<file path="config.mk">
export PLATFORM = asap7
export DESIGN_NAME = writeback_stage_flat
export DESIGN_NICKNAME = d
export VERILOG_FILES = /design/src/rtl/writeback_stage_pkg.sv /design/src/rtl/writeback_stage_if.sv /design/src/rtl/writeback_stage_load_extender.sv /design/src/rtl/writeback_stage.sv /design/src/flat_wrapper.sv
export SDC_FILE = /design/constraint.sdc
export NUM_CORES = 1
export LEC_CHECK = 0
export BUFFER_PORTS_ARGS = -buffer_cell BUFx4_ASAP7_75t_R
export CAP_MARGIN = 20
export CORE_MARGIN = 1.2
export CORE_UTILIZATION = 53
export CORNER = WC
export DETAILED_ROUTE_END_ITERATION = 6
export GPL_TIMING_DRIVEN = 1
export MAX_ROUTING_LAYER = M5
export PLACE_DENSITY = 0.93
export SYNTH_ARGS = -nofsm -noshare
export SYNTH_HDL_FRONTEND = slang
export SYNTH_HIERARCHICAL = 1
export SYNTH_MINIMUM_KEEP_SIZE = 0
export SYNTH_SLANG_ARGS = --single-unit
export TNS_END_PERCENT = 5
</file>
<file path="constraint.sdc">
# times in ps, capacitances in fF
create_clock -name clk -period 750 [get_ports clk]
set_input_delay 0 -clock clk [delete_from_list [all_inputs] [get_ports clk]]
set_output_delay 0 -clock clk [all_outputs]
set_load 1 [all_outputs]
</file>
<file path="src/rtl/writeback_stage_pkg.sv">
// Shared types for the MEM/WB stage: result-select and load-size encodings,
// plus the byte-offset alignment mask used to detect misaligned loads.
package writeback_stage_pkg;

   localparam int XLEN_DEFAULT = 32;

   typedef enum logic [1:0] {
      RESULT_ALU = 2'd0,
      RESULT_MEM = 2'd1,
      RESULT_PC  = 2'd2,
      RESULT_IMM = 2'd3
   } result_sel_e;

   typedef enum logic [1:0] {
      LS_B = 2'd0,
      LS_H = 2'd1,
      LS_W = 2'd2,
      LS_D = 2'd3
   } load_size_e;

   // Offset bits that must be zero for a naturally aligned access of this size.
   function automatic logic [2:0] size_mask(load_size_e size);
      logic [2:0] mask;
      case (size)
         LS_B:    mask = 3'b000;
         LS_H:    mask = 3'b001;
         LS_W:    mask = 3'b011;
         default: mask = 3'b111;
      endcase
      return mask;
   endfunction

endpackage

</file>
<file path="src/rtl/writeback_stage_if.sv">
// MEM-to-WB bundle: MEM-stage results and hazard controls in, registered
// write-back / bypass signals and the retire counter out.
interface writeback_stage_if
   import writeback_stage_pkg::*;
#(
   parameter int XLEN         = XLEN_DEFAULT,
   parameter int REG_ADDR_W   = 5,
   parameter int RETIRE_CNT_W = 32
);
   logic                    mem_valid;
   logic [XLEN-1:0]         mem_alu_result;
   logic [XLEN-1:0]         mem_read_data;
   logic [XLEN-1:0]         mem_pc4;
   logic [XLEN-1:0]         mem_imm;
   result_sel_e             mem_result_sel;
   load_size_e              mem_load_size;
   logic                    mem_load_unsigned;
   logic [REG_ADDR_W-1:0]   mem_a3;
   logic                    mem_regw;
   logic                    stall;
   logic                    flush;

   logic                    wb_valid;
   logic [XLEN-1:0]         wb_result;
   logic [REG_ADDR_W-1:0]   wb_a3;
   logic                    wb_regw;
   logic                    wb_misalign;
   logic [RETIRE_CNT_W-1:0] retired_count;

   modport master (
      output mem_valid, mem_alu_result, mem_read_data, mem_pc4, mem_imm,
             mem_result_sel, mem_load_size, mem_load_unsigned, mem_a3, mem_regw,
             stall, flush,
      input  wb_valid, wb_result, wb_a3, wb_regw, wb_misalign, retired_count
   );

   modport slave (
      input  mem_valid, mem_alu_result, mem_read_data, mem_pc4, mem_imm,
             mem_result_sel, mem_load_size, mem_load_unsigned, mem_a3, mem_regw,
             stall, flush,
      output wb_valid, wb_result, wb_a3, wb_regw, wb_misalign, retired_count
   );
endinterface

</file>
<file path="src/rtl/writeback_stage_load_extender.sv">
// Combinational load extractor: picks the addressed byte/half/word out of the
// aligned memory word, sign- or zero-extends it, and flags misalignment.
module writeback_stage_load_extender
   import writeback_stage_pkg::*;
#(
   parameter int XLEN  = XLEN_DEFAULT,
   parameter int OFF_W = $clog2(XLEN / 8)
) (
   input  logic [XLEN-1:0]  raw_i,
   input  logic [OFF_W-1:0] offset_i,
   input  load_size_e       size_i,
   input  logic             unsigned_i,
   output logic [XLEN-1:0]  data_o,
   output logic             misalign_o
);

   load_size_e      effSize;
   logic [XLEN-1:0] shifted;
   logic [XLEN-1:0] lowMask;
   logic            signBit;

   // Doubleword loads do not exist on a 32-bit datapath and fall back to word.
   always_comb begin
      effSize = size_i;
      if (XLEN == 32 && size_i == LS_D) begin
         effSize = LS_W;
      end
      shifted = raw_i >> {offset_i, 3'b000};
      lowMask = '1;
      signBit = 1'b0;
      case (effSize)
         LS_B: begin
            lowMask = XLEN'(8'hFF);
            signBit = shifted[7];
         end
         LS_H: begin
            lowMask = XLEN'(16'hFFFF);
            signBit = shifted[15];
         end
         LS_W: begin
            lowMask = XLEN'(32'hFFFF_FFFF);
            signBit = shifted[31];
         end
         default: begin
            lowMask = '1;
            signBit = 1'b0;
         end
      endcase
      data_o     = (shifted & lowMask) | ((signBit && !unsigned_i) ? ~lowMask : '0);
      misalign_o = (offset_i & OFF_W'(size_mask(effSize))) != '0;
   end

endmodule

</file>
<file path="src/rtl/writeback_stage.sv">
// MEM/WB pipeline register with result selection, load extension, misalign
// detection and a retired-instruction counter; every output is registered.
module writeback_stage
   import writeback_stage_pkg::*;
#(
   parameter int XLEN         = XLEN_DEFAULT,
   parameter int REG_ADDR_W   = 5,
   parameter int RETIRE_CNT_W = 32
) (
   input logic              clk,
   input logic              rst,
   writeback_stage_if.slave bus
);

   localparam int OFF_W = $clog2(XLEN / 8);

   logic [XLEN-1:0]         loadData;
   logic                    loadMisalign;
   logic [XLEN-1:0]         selResult;
   logic                    isMisalign;

   logic                    valid_q, valid_d;
   logic [XLEN-1:0]         result_q, result_d;
   logic [REG_ADDR_W-1:0]   a3_q, a3_d;
   logic                    regw_q, regw_d;
   logic                    misalign_q, misalign_d;
   logic [RETIRE_CNT_W-1:0] count_q, count_d;

   writeback_stage_load_extender #(
      .XLEN  (XLEN),
      .OFF_W (OFF_W)
   ) u_load_extender (
      .raw_i      (bus.mem_read_data),
      .offset_i   (bus.mem_alu_result[OFF_W-1:0]),
      .size_i     (bus.mem_load_size),
      .unsigned_i (bus.mem_load_unsigned),
      .data_o     (loadData),
      .misalign_o (loadMisalign)
   );

   // Flush beats stall beats capture; the counter retires whatever WB held
   // before this edge unless the stage is stalled.
   always_comb begin
      case (bus.mem_result_sel)
         RESULT_MEM: selResult = loadData;
         RESULT_PC:  selResult = bus.mem_pc4;
         RESULT_IMM: selResult = bus.mem_imm;
         default:    selResult = bus.mem_alu_result;
      endcase
      isMisalign = bus.mem_valid && (bus.mem_result_sel == RESULT_MEM) && loadMisalign;

      valid_d    = valid_q;
      result_d   = result_q;
      a3_d       = a3_q;
      regw_d     = regw_q;
      misalign_d = misalign_q;
      if (bus.flush) begin
         valid_d    = 1'b0;
         result_d   = '0;
         a3_d       = '0;
         regw_d     = 1'b0;
         misalign_d = 1'b0;
      end else if (!bus.stall) begin
         valid_d    = bus.mem_valid;
         result_d   = isMisalign ? '0 : selResult;
         a3_d       = bus.mem_a3;
         regw_d     = bus.mem_valid && bus.mem_regw && (bus.mem_a3 != '0) && !isMisalign;
         misalign_d = isMisalign;
      end

      count_d = count_q;
      if (valid_q && !bus.stall) begin
         count_d = count_q + RETIRE_CNT_W'(1);
      end
   end

   always_ff @(posedge clk) begin
      if (rst) begin
         valid_q    <= 1'b0;
         result_q   <= '0;
         a3_q       <= '0;
         regw_q     <= 1'b0;
         misalign_q <= 1'b0;
         count_q    <= '0;
      end else begin
         valid_q    <= valid_d;
         result_q   <= result_d;
         a3_q       <= a3_d;
         regw_q     <= regw_d;
         misalign_q <= misalign_d;
         count_q    <= count_d;
      end
   end

   assign bus.wb_valid      = valid_q;
   assign bus.wb_result     = result_q;
   assign bus.wb_a3         = a3_q;
   assign bus.wb_regw       = regw_q;
   assign bus.wb_misalign   = misalign_q;
   assign bus.retired_count = count_q;

endmodule
</file>
<file path="src/flat_wrapper.sv">
// flat-port wrapper written by rule: the top's interface ports become plain ports
module writeback_stage_flat import writeback_stage_pkg::*;
#(
   parameter int XLEN         = XLEN_DEFAULT,
   parameter int REG_ADDR_W   = 5,
   parameter int RETIRE_CNT_W = 32
)
  (clk, rst, bus_mem_valid, bus_mem_alu_result, bus_mem_read_data, bus_mem_pc4, bus_mem_imm, bus_mem_result_sel, bus_mem_load_size, bus_mem_load_unsigned, bus_mem_a3, bus_mem_regw, bus_stall, bus_flush, bus_wb_valid, bus_wb_result, bus_wb_a3, bus_wb_regw, bus_wb_misalign, bus_retired_count);
  writeback_stage_if #(.XLEN(XLEN), .REG_ADDR_W(REG_ADDR_W), .RETIRE_CNT_W(RETIRE_CNT_W)) bus_i ();
  input logic clk;
  input logic rst;
  input wire logic [$bits(bus_i.mem_valid)-1:0] bus_mem_valid;
  input wire logic [$bits(bus_i.mem_alu_result)-1:0] bus_mem_alu_result;
  input wire logic [$bits(bus_i.mem_read_data)-1:0] bus_mem_read_data;
  input wire logic [$bits(bus_i.mem_pc4)-1:0] bus_mem_pc4;
  input wire logic [$bits(bus_i.mem_imm)-1:0] bus_mem_imm;
  input wire logic [$bits(bus_i.mem_result_sel)-1:0] bus_mem_result_sel;
  input wire logic [$bits(bus_i.mem_load_size)-1:0] bus_mem_load_size;
  input wire logic [$bits(bus_i.mem_load_unsigned)-1:0] bus_mem_load_unsigned;
  input wire logic [$bits(bus_i.mem_a3)-1:0] bus_mem_a3;
  input wire logic [$bits(bus_i.mem_regw)-1:0] bus_mem_regw;
  input wire logic [$bits(bus_i.stall)-1:0] bus_stall;
  input wire logic [$bits(bus_i.flush)-1:0] bus_flush;
  output wire logic [$bits(bus_i.wb_valid)-1:0] bus_wb_valid;
  output wire logic [$bits(bus_i.wb_result)-1:0] bus_wb_result;
  output wire logic [$bits(bus_i.wb_a3)-1:0] bus_wb_a3;
  output wire logic [$bits(bus_i.wb_regw)-1:0] bus_wb_regw;
  output wire logic [$bits(bus_i.wb_misalign)-1:0] bus_wb_misalign;
  output wire logic [$bits(bus_i.retired_count)-1:0] bus_retired_count;
  assign bus_i.mem_valid = bus_mem_valid;
  assign bus_i.mem_alu_result = bus_mem_alu_result;
  assign bus_i.mem_read_data = bus_mem_read_data;
  assign bus_i.mem_pc4 = bus_mem_pc4;
  assign bus_i.mem_imm = bus_mem_imm;
  assign bus_i.mem_result_sel = bus_mem_result_sel;
  assign bus_i.mem_load_size = bus_mem_load_size;
  assign bus_i.mem_load_unsigned = bus_mem_load_unsigned;
  assign bus_i.mem_a3 = bus_mem_a3;
  assign bus_i.mem_regw = bus_mem_regw;
  assign bus_i.stall = bus_stall;
  assign bus_i.flush = bus_flush;
  assign bus_wb_valid = bus_i.wb_valid;
  assign bus_wb_result = bus_i.wb_result;
  assign bus_wb_a3 = bus_i.wb_a3;
  assign bus_wb_regw = bus_i.wb_regw;
  assign bus_wb_misalign = bus_i.wb_misalign;
  assign bus_retired_count = bus_i.retired_count;
  writeback_stage #(.XLEN(XLEN), .REG_ADDR_W(REG_ADDR_W), .RETIRE_CNT_W(RETIRE_CNT_W)) u_core (.clk(clk), .rst(rst), .bus(bus_i));
endmodule
</file>
==> results of run 1 <==
==> power breakdown <==
group / internal, mW / leakage [nW] / switching, mW / total [mW]
clock: 0.0511 / 51.5 / 0.0356 / 0.0867
sequential: 0.0914 / 185 / 0.000800 / 0.0924
combinational: 0.0392 / 1230 / 0.0252 / 0.0657
==> sequential cells by signal, summed over array words and instances (netlist names) <==
| signal | count |
|---|---|
| u_core/bus.wb_result | 32 |
| u_core/bus.wb_valid | 1 |
| u_core/bus.wb_misalign | 1 |
| u_core/bus.wb_a3 | 5 |
| u_core/bus.wb_regw | 1 |
| u_core/bus.retired_count | 32 |
==> critical path: stages, from the launching register on <==
cell      delay, ps
DFFHQNx1        112
OR3x1            61
OR5x1           109
OR3x2            80
OR5x1            84
AOI211x1         25
BUFx2            32
==> area by class of cell <==
class                           count  area share (%)
Timing Repair Buffer              238            23.2
Tap cell                           88            2.52
Sequential cell                    72            20.6
Clock buffer                       12            2.19
Clock inverter                      4           0.615
Multi-Input combinational cell    456            44.8
Inverter                          140            6.06
==> per-stage QoR <==
| step | utilization, % | hold slack (ps) | area (sq um) | worst slack (ps) | power [mW] |
|---|---|---|---|---|---|
| 3_3_place_gp | 67.5 | 34.7 | 97.9 | 259 | 0.160 |
| 4_1_cts | 70.3 | 1.05 | 102 | 238 | 0.245 |
| 5_1_grt | 70.3 | 0.824 | 102 | 220 | 0.251 |
| 6_report | 70.3 | 5.32 | 102 | 229 | 0.245 |
| 3_5_place_dp | 67.5 | 34.9 | 97.9 | 249 | 0.160 |
| 2_1_floorplan | - | -7.00 | 79.8 | 247 | 0.140 |
==> worst max-delay path by stage <==
stage	from	end	slack, ps	cells after the start
6_report	u_core/bus.wb_valid	u_core/bus.retired_count[20]	229	6
5_1_grt	u_core/bus.wb_valid	u_core/bus.retired_count[20]	220	6
4_1_cts	u_core/bus.wb_valid	u_core/bus.retired_count[20]	238	6
3_5_place_dp	bus_mem_alu_result[0]	u_core/bus.wb_result[15]	249	11
3_3_place_gp	u_core/bus.wb_valid	u_core/bus.retired_count[19]	259	5
2_1_floorplan	u_core/bus.retired_count[8]	u_core/bus.retired_count[19]	247	7
==> metal layers <==
metal | GRT usage [%] | vias to the layer above | part of all wire (%)
M7 | - | - | 0
M6 | - | 0 | 0
M5 | 6.02 | 0 | 8.1
M4 | 4.26 | 147 | 13
M3 | 20.8 | 568 | 44
M2 | 25.1 | 3507 | 35
M1 | - | 2809 | -
==> what timing repair did <==
item                                   4_1_cts  5_1_grt
hold buffers                                17        0
setup buffers                                0        0
endpoints found under the hold margin       17        0
==> placed cells by master, fill, tap and decap left out, types with 2 or more instances in the layout <==
master,n
AND2x2,102
AND3x1,13
AND4x1,3
AO211x2,2
AO21x1,66
AO22x1,14
AO32x1,17
AOI211x1,3
AOI21x1,6
BUFx2,22
BUFx24,3
BUFx4,224
DFFHQNx1,72
INVx1,138
INVx5,2
NAND2x1,53
NOR2x1,9
OA211x2,80
OA21x2,33
OAI21x1,7
OR2x2,6
OR2x4,4
OR3x1,13
OR4x1,10
OR5x1,7
XNOR2x2,2
==> cells by family after synthesis <==
kind of cell    after synthesis
buf+inv                     227
compound gates              229
simple gates                224
xor+xnor                      3
flops                        72
==> impl_metrics.ini, run 1 <==
[layout]
n_fill_cell = 742
multi_input_area_sq_um = 45.7
drive_gt1_share_pct = 53.0
area_growth_syn_to_layout_pct = 27.7
ff_latch_area_sq_um = 21.0
finalNonFillerCells = 1010
n_antenna_cell = 0
nets = 1061

[synth]
yosysWarnings = 34
synth_compound_area_share_pct = 31.3
synth-main-ff-cell = DFFHQNx1
syn_area_sq_um = 79.8
netlist.area_leader.share_pct = 26.3
synth_cell_type_count = 34
synth-seq-cells = 72
synth_common_cells = INVx1, AND2x2, OA211x2, DFFHQNx1, BUFx2
synth_fa_ha_area_share_pct = 0
syn-num-nets = 899
yosys.area_share.simple_pct = 25.4
yosysTopAreaCell = DFFHQNx1
synthXorXnorAreaFrac_pct = 0.603
netlist_instances = 755
synth_comb_area_leader = compound AO/OA/AOI/OAI gates
syn_avg_cell_area_sq_um = 0.106
synthArstFlopShare_pct = 0
synth_area_leaders = DFFHQNx1, OA211x2, AND2x2
yosysMostFrequentCell = INVx1
seq_area_frac_synth_pct = 26.3

[timing]
finalCritPeriodShare_pct = 69.4
final.setup.tns_ps = 0
tightestPinTransition_ps = 212
timing.final.crit_period_ps = 521
finalMaxSlewViolations = 0
rsz0062_at_grt = no
slew_headroom_pct = 33.8
skew_ps = 6.69
hold_violations = 0
clock.fmax_mhz = 1920
finalSetupViolCount = 0

[critical_path]
rrSetupSlack_ps = 229
critical_path_class = reg -> reg
required_ps = 825
r2r_start = u_core/bus.wb_valid
crit_path_start_kind = register
crit_fanout = 8
r2r-end = u_core/bus.retired_count[20]
arrival_ps = 595
worstSetupEndpointType = register
ff2ff_path_depth = 6

[clock_network]
clock_latency_ps = 93
clock-sinks = 72
cts_tree = built
clockRootBuffer = BUFx4
ctsLongestPathBuffers = 2
path_clk_slew_ps = 38
cts_inserted_buffers = 9
cts_resized = 0
htreeDepth = 3

[global_routing]
grt_pass1_vias = 6473
groute.usage.overall_pct = 14.9
grt_max_degree = 79
grt_pass1_wl_microns = 3140
grt-ovfl-total = 0

[place]
gp_congestion = 0.676
placed_cells = 977
io_buffers = 215
dpl.hpwl_microns = 1620

[route]
m2_length_microns = 724
route.m4.wl_microns = 266
dr_total_vias = 7031
drtPass1Iterations = 4
viasPerCell = 6.96
drt_iter0_drc = 294
routedWlPerCell_microns = 2.04
drtAntennaViolNets = 0
wl_m3_microns = 904
drc_errors = 0
wl_microns = 2060

[status]
outcome = completed

[die]
die_y_microns = 14.7
start_util_pct = 55.0
row_count = 44
core_sq_um = 145
die_area_sq_um = 215
io_pins = 216
chipWidth_microns = 14.7

[power_and_ir_drop]
cellPowerDensity_nw_per_um2 = 2400
peakVddDrop_mv = 0.998
p_leak_nw = 1470

[min_path]
min_path_type = in -> reg
min_to = u_core/bus.wb_regw
hold_depth = 4
hp-start = bus_mem_regw

[flow_run]
drv_cap = 0
Power figures use the tool's default switching activity.
==> inputs of run 2 (changes only) <==
--- a/config.mk
+++ b/config.mk
@@ -8,12 +8,12 @@
 export BUFFER_PORTS_ARGS = -buffer_cell BUFx4_ASAP7_75t_R
 export CAP_MARGIN = 20
 export CORE_MARGIN = 1.2
-export CORE_UTILIZATION = 53
+export CORE_UTILIZATION = 47
 export CORNER = WC
 export DETAILED_ROUTE_END_ITERATION = 6
 export GPL_TIMING_DRIVEN = 1
 export MAX_ROUTING_LAYER = M5
-export PLACE_DENSITY = 0.93
+export PLACE_DENSITY = 0.88
 export SYNTH_ARGS = -nofsm -noshare
 export SYNTH_HDL_FRONTEND = slang
 export SYNTH_HIERARCHICAL = 1
==> constraint.sdc (replaced) <==
# times in ps, capacitances in fF
create_clock -name clk -period 420 [get_ports clk]
set_input_delay 0 -clock clk [delete_from_list [all_inputs] [get_ports clk]]
set_output_delay 0 -clock clk [all_outputs]
set_load 1 [all_outputs]
==> run 2 against run 1 <==
  * The run now ends with setup timing unresolved
  * Combinational power increased by 83%
  * Cell area increased by 4.4%
  * Final cell count increased by 6.6%
  * Wire length increased by 3.5%
  * Clock-buffer cell count unchanged
  * Maximum frequency increased by 18%
  * Total power increased by 68%
  * Global-route usage decreased by 1.0 points
  * Critical path type unchanged
  * Largest cell class unchanged
==> impl_metrics.ini, run 2 (synthesized netlist as in run 1, its figures left out) <==
[power_and_ir_drop]
p_seq_share_pct = 40.1
p_comb_share_pct = 29.1
p_int_mw = 0.300
p_clk_share_pct = 30.7
total_power_mw = 0.410
cellPowerDensity_nw_per_um2 = 3850
peakVddDrop_mv = 1.72
p_switching_mw = 0.109
switching_share_pct = 26.5
p_leak_nw = 1560

[route]
viasPerCell = 6.68
drt_iter0_drc = 251
drtAntennaViolNets = 0
wl_microns = 2130
routedWlPerCell_microns = 1.98
drtPass1Iterations = 4
dr_total_vias = 7193
drc_errors = 0

[clock_network]
clockRootBuffer = BUFx4
cts_inserted_buffers = 9
cts_tree = built
htreeDepth = 3
path_clk_slew_ps = 41
clock-sinks = 72
clock_latency_ps = 95
ctsLongestPathBuffers = 2

[die]
die_y_microns = 15.4
row_count = 47
die_area_sq_um = 238
core_sq_um = 164
start_util_pct = 48.5
chipWidth_microns = 15.4
io_pins = 216

[timing]
clock.fmax_mhz = 2260
slew_headroom_pct = 42.1
finalMaxSlewViolations = 0
finalCritPeriodShare_pct = 105
tightestPinTransition_ps = 185
timing.final.crit_period_ps = 442
finalSetupViolCount = 14
hold_violations = 0
final.setup.tns_ps = -110
rsz0062_at_grt = yes
skew_ps = 6.33
timing.final.ws_setup_ps = -21.6

[critical_path]
r2r_start = u_core/bus.retired_count[9]
crit_top_cell = OR4x1
arrival_ps = 531
setup.worst_path.start = u_core/bus.retired_count[9]
cpMaxStageDelayCell = OR5x1
crit_path_cell_trace = OR4x1 > OR5x1 > OR2x4 > OR4x1 > OA211x2
required_ps = 510
crit_fanout = 6
worstSetupEndpointType = register
crit_path_start_kind = register
max_stage_delay_ps = 100
critical_path_class = reg -> reg

[place]
gp_congestion = 0.599
placed_cells = 1041
dpl.hpwl_microns = 1710
io_buffers = 215
place_worst_setup_slack_ps = -18.4

[layout]
n_antenna_cell = 0
mostFrequentLayoutCells = BUFx4, INVx1, AND2x2
final_common_cell = BUFx4
drive_gt1_share_pct = 56.0
finalNonFillerCells = 1077
area_growth_syn_to_layout_pct = 33.4
nets = 1122

[global_routing]
grt-ovfl-total = 0
grt_pass1_vias = 6833
grt_pass1_wl_microns = 3320
grt_max_degree = 48
groute.usage.overall_pct = 13.9

[min_path]
hp-start = rst
min_path_type = in -> reg

[flow_run]
drv_cap = 0

[status]
outcome = finished, violations left
violations = setup timing
-- run 2: metal layers --
metal | wire length [microns] | share of wire, % | vias up | GRT usage, %
M1 | - | - | 2931 | -
M7 | 0 | 0 | - | -
M3 | 979 | 46 | 523 | 20.5
M4 | 241 | 11 | 125 | 3.78
M5 | 147 | 6.9 | 0 | 4.82
M6 | 0 | 0 | 0 | -
M2 | 764 | 36 | 3614 | 23.0
-- run 2: power groups by stage --
stage / clock network [mW] / logic [mW] / registers (mW)
6_report: 0.126 / 0.120 / 0.165
3_5_place_dp: 0 / 0.117 / 0.171
4_1_cts: 0.126 / 0.120 / 0.165
5_1_grt: 0.132 / 0.125 / 0.165
3_3_place_gp: 0 / 0.116 / 0.171
2_1_floorplan: 0 / 0.0778 / 0.171
-- run 2: path summary, 6_finish.rpt --
path                                   to  slack (ps)  cells past startpoint
max          u_core/bus.retired_count[17]         -22                      5
min reg2reg  u_core/bus.retired_count[29]          92                      1
max reg2reg  u_core/bus.retired_count[17]         -22                      5
min          u_core/bus.retired_count[18]           5                      5
-- run 2: critical path: cells and delay by family (launching register included) --
family          cells  cell delay (ps)
simple gates        4              292
flops               1               87
compound gates      1               58
-- run 2: layout make-up --
cell class,count,area [sq um]
clock buffers,12,1.68
clock inverters,4,0.569
fillers,844,58.0
inverters,140,6.18
multi-input cells,456,45.8
flip-flops and latches,72,21.0
well taps,94,2.74
repair buffers,299,28.6
-- run 2: repair_timing --
action | in CTS | in global routing
setup buffers | 3 | 0
setup endpoints to repair | 14 | 17
hold endpoints to repair | 11 | 0
hold buffers | 17 | 0
pin swaps | 4 | 3
gates cloned | 0 | 0
resized for setup | 1 | 0
-- run 2: through the flow --
| stage | instance area, sq um | util [%] | hold slack (ps) |
|---|---|---|---|
| after floorplan | 79.8 | - | -7.00 |
| after global placement | 103 | 62.5 | 35.9 |
| after detailed placement | 103 | 62.5 | 36.5 |
| after CTS | 106 | 64.8 | 2.45 |
| after global routing | 106 | 64.8 | 0.247 |
| final | 106 | 64.8 | 4.57 |
==> inputs of run 3 (changes only) <==
==> constraint.sdc (replaced) <==
# times in ps, capacitances in fF
create_clock -name clk -period 390 [get_ports clk]
set_input_delay 0 -clock clk [delete_from_list [all_inputs] [get_ports clk]]
set_output_delay 0 -clock clk [all_outputs]
set_load 1 [all_outputs]
==> run 3 against run 2 <==
  * The run still ends with setup timing unresolved
  * Sequential power is 7% higher
  * Clock skew decreased by 0.60 ps
  * Critical path type unchanged
  * Total power grew 3.7%
==> impl_metrics.ini, run 3 (synthesized netlist as in run 1, its figures left out) <==
[status]
outcome = finished, violations left
violations = setup timing

[clock_network]
ctsLongestPathBuffers = 2
htreeDepth = 3
cts_inserted_buffers = 9
clock-sinks = 72
clockRootBuffer = BUFx4
clock_latency_ps = 94
cts_tree = built
path_clk_slew_ps = 39

[layout]
mostFrequentLayoutCells = BUFx4, INVx1, AND2x2
n_antenna_cell = 0
finalNonFillerCells = 1091
fin_util_pct = 65.2
nets = 1136
area_growth_syn_to_layout_pct = 34.3
drive_gt1_share_pct = 56.6
final_common_cell = BUFx4

[global_routing]
grt_max_degree = 44
grt_pass1_vias = 6936
groute.usage.overall_pct = 14.3
grt-ovfl-total = 0
grt_pass1_wl_microns = 3420

[power_and_ir_drop]
total_power_mw = 0.426
cellPowerDensity_nw_per_um2 = 3970
peakVddDrop_mv = 1.62
p_leak_nw = 1570

[route]
drtAntennaViolNets = 0
wl_m3_microns = 1030
m2_length_microns = 775
wl_microns = 2190
drc_errors = 0
drtPass1Iterations = 4
drt_iter0_drc = 227
dr_total_vias = 7237
route.m4.wl_microns = 230
routedWlPerCell_microns = 2.01
viasPerCell = 6.63

[place]
placed_cells = 1054
dpl.hpwl_microns = 1740
gp_congestion = 0.591
place_worst_setup_slack_ps = -52.6
io_buffers = 215

[critical_path]
crit_family = simple AND/OR/NAND/NOR gates
worstSetupEndpointType = register
required_ps = 485
cp-endpoint = u_core/bus.retired_count[19]
setup.worst_path.start = u_core/bus.retired_count[10]
crit_top_cell = OR5x1
crit_path_cell_trace = OR4x1 > OR5x1 > OR3x2 > OR5x1 > OA211x2
r2r-end = u_core/bus.retired_count[19]
crit_fanout = 5
path_buf_inv = 0
max_stage_delay_ps = 97
cpMaxStageDelayCell = OR5x1
r2r_start = u_core/bus.retired_count[10]
critical_path_class = reg -> reg
cp_num_cells = 5
crit_path_start_kind = register
rrSetupSlack_ps = -51
ff2ff_path_depth = 5
arrival_ps = 536

[flow_run]
drv_cap = 0

[timing]
timing.final.ws_setup_ps = -51.0
slew_headroom_pct = 44.9
finalSetupViolCount = 22
timing.final.crit_period_ps = 441
finalCritPeriodShare_pct = 113
finalMaxSlewViolations = 0
whs_ps = 7.06
rsz0062_at_grt = yes
clock.fmax_mhz = 2270
skew_ps = 5.73
hold_violations = 0
tightestPinTransition_ps = 176

[min_path]
min_path_type = in -> reg

[die]
chipWidth_microns = 15.4
core_sq_um = 164
row_count = 47
die_area_sq_um = 238
io_pins = 216
start_util_pct = 48.5
die_y_microns = 15.4
## run 3: final cells by class
type                    instances  area, sq um
fillers                       853         57.3
multi-input cells             456         45.8
repair buffers                313         29.7
flip-flops and latches         72         21.0
inverters                     140         6.18
well taps                      94         2.74
clock buffers                  11         1.24
clock inverters                 5        0.467
## run 3: timing repair
| action | CTS | global route |
|---|---|---|
| hold buffers | 17 | 0 |
| pin swaps | 9 | 5 |
| resized for setup | 4 | 0 |
| setup buffers | 4 | 0 |
| hold endpoints to repair | 14 | 0 |
| endpoints found under the setup margin | 22 | 23 |
## run 3: tightest hold or removal path, stage by stage
cell      delay [ps]
BUFx2             20
BUFx2             24
BUFx4             32
BUFx2             33
AOI211x1          16
## run 3: how the worst min path moves through the flow
stage               from                      endpoint  slack, ps  cells past startpoint
finish               rst  u_core/bus.retired_count[20]          7                      5
detailed placement   rst  u_core/bus.retired_count[27]         35                      2
global route         rst  u_core/bus.retired_count[20]          4                      5
floorplan            rst  u_core/bus.retired_count[18]         -7                      1
CTS                  rst  u_core/bus.retired_count[18]          1                      5
global placement     rst  u_core/bus.retired_count[20]         35                      2
## run 3: power breakdown
group | internal [mW] | switching (mW)
combinational | 0.0796 | 0.0498
sequential | 0.176 | 0.00132
clock | 0.0504 | 0.0671
## run 3: routing by layer
metal / vias up / part of all wire [%] / GRT usage [%]
M1: 2959 / - / -
M4: 138 / 11 / 3.62
M6: 0 / 0 / -
M5: 0 / 7.1 / 5.27
M2: 3632 / 35 / 23.6
M7: - / 0 / -
M3: 508 / 47 / 21.1
## run 3: through the flow
step                instance area (sq um)  setup TNS, ps
global route                          107           -821
CTS                                   107           -597
global placement                      104          -1154
floorplan                            79.8          -1101
detailed placement                    104          -1352
finish                                107           -718
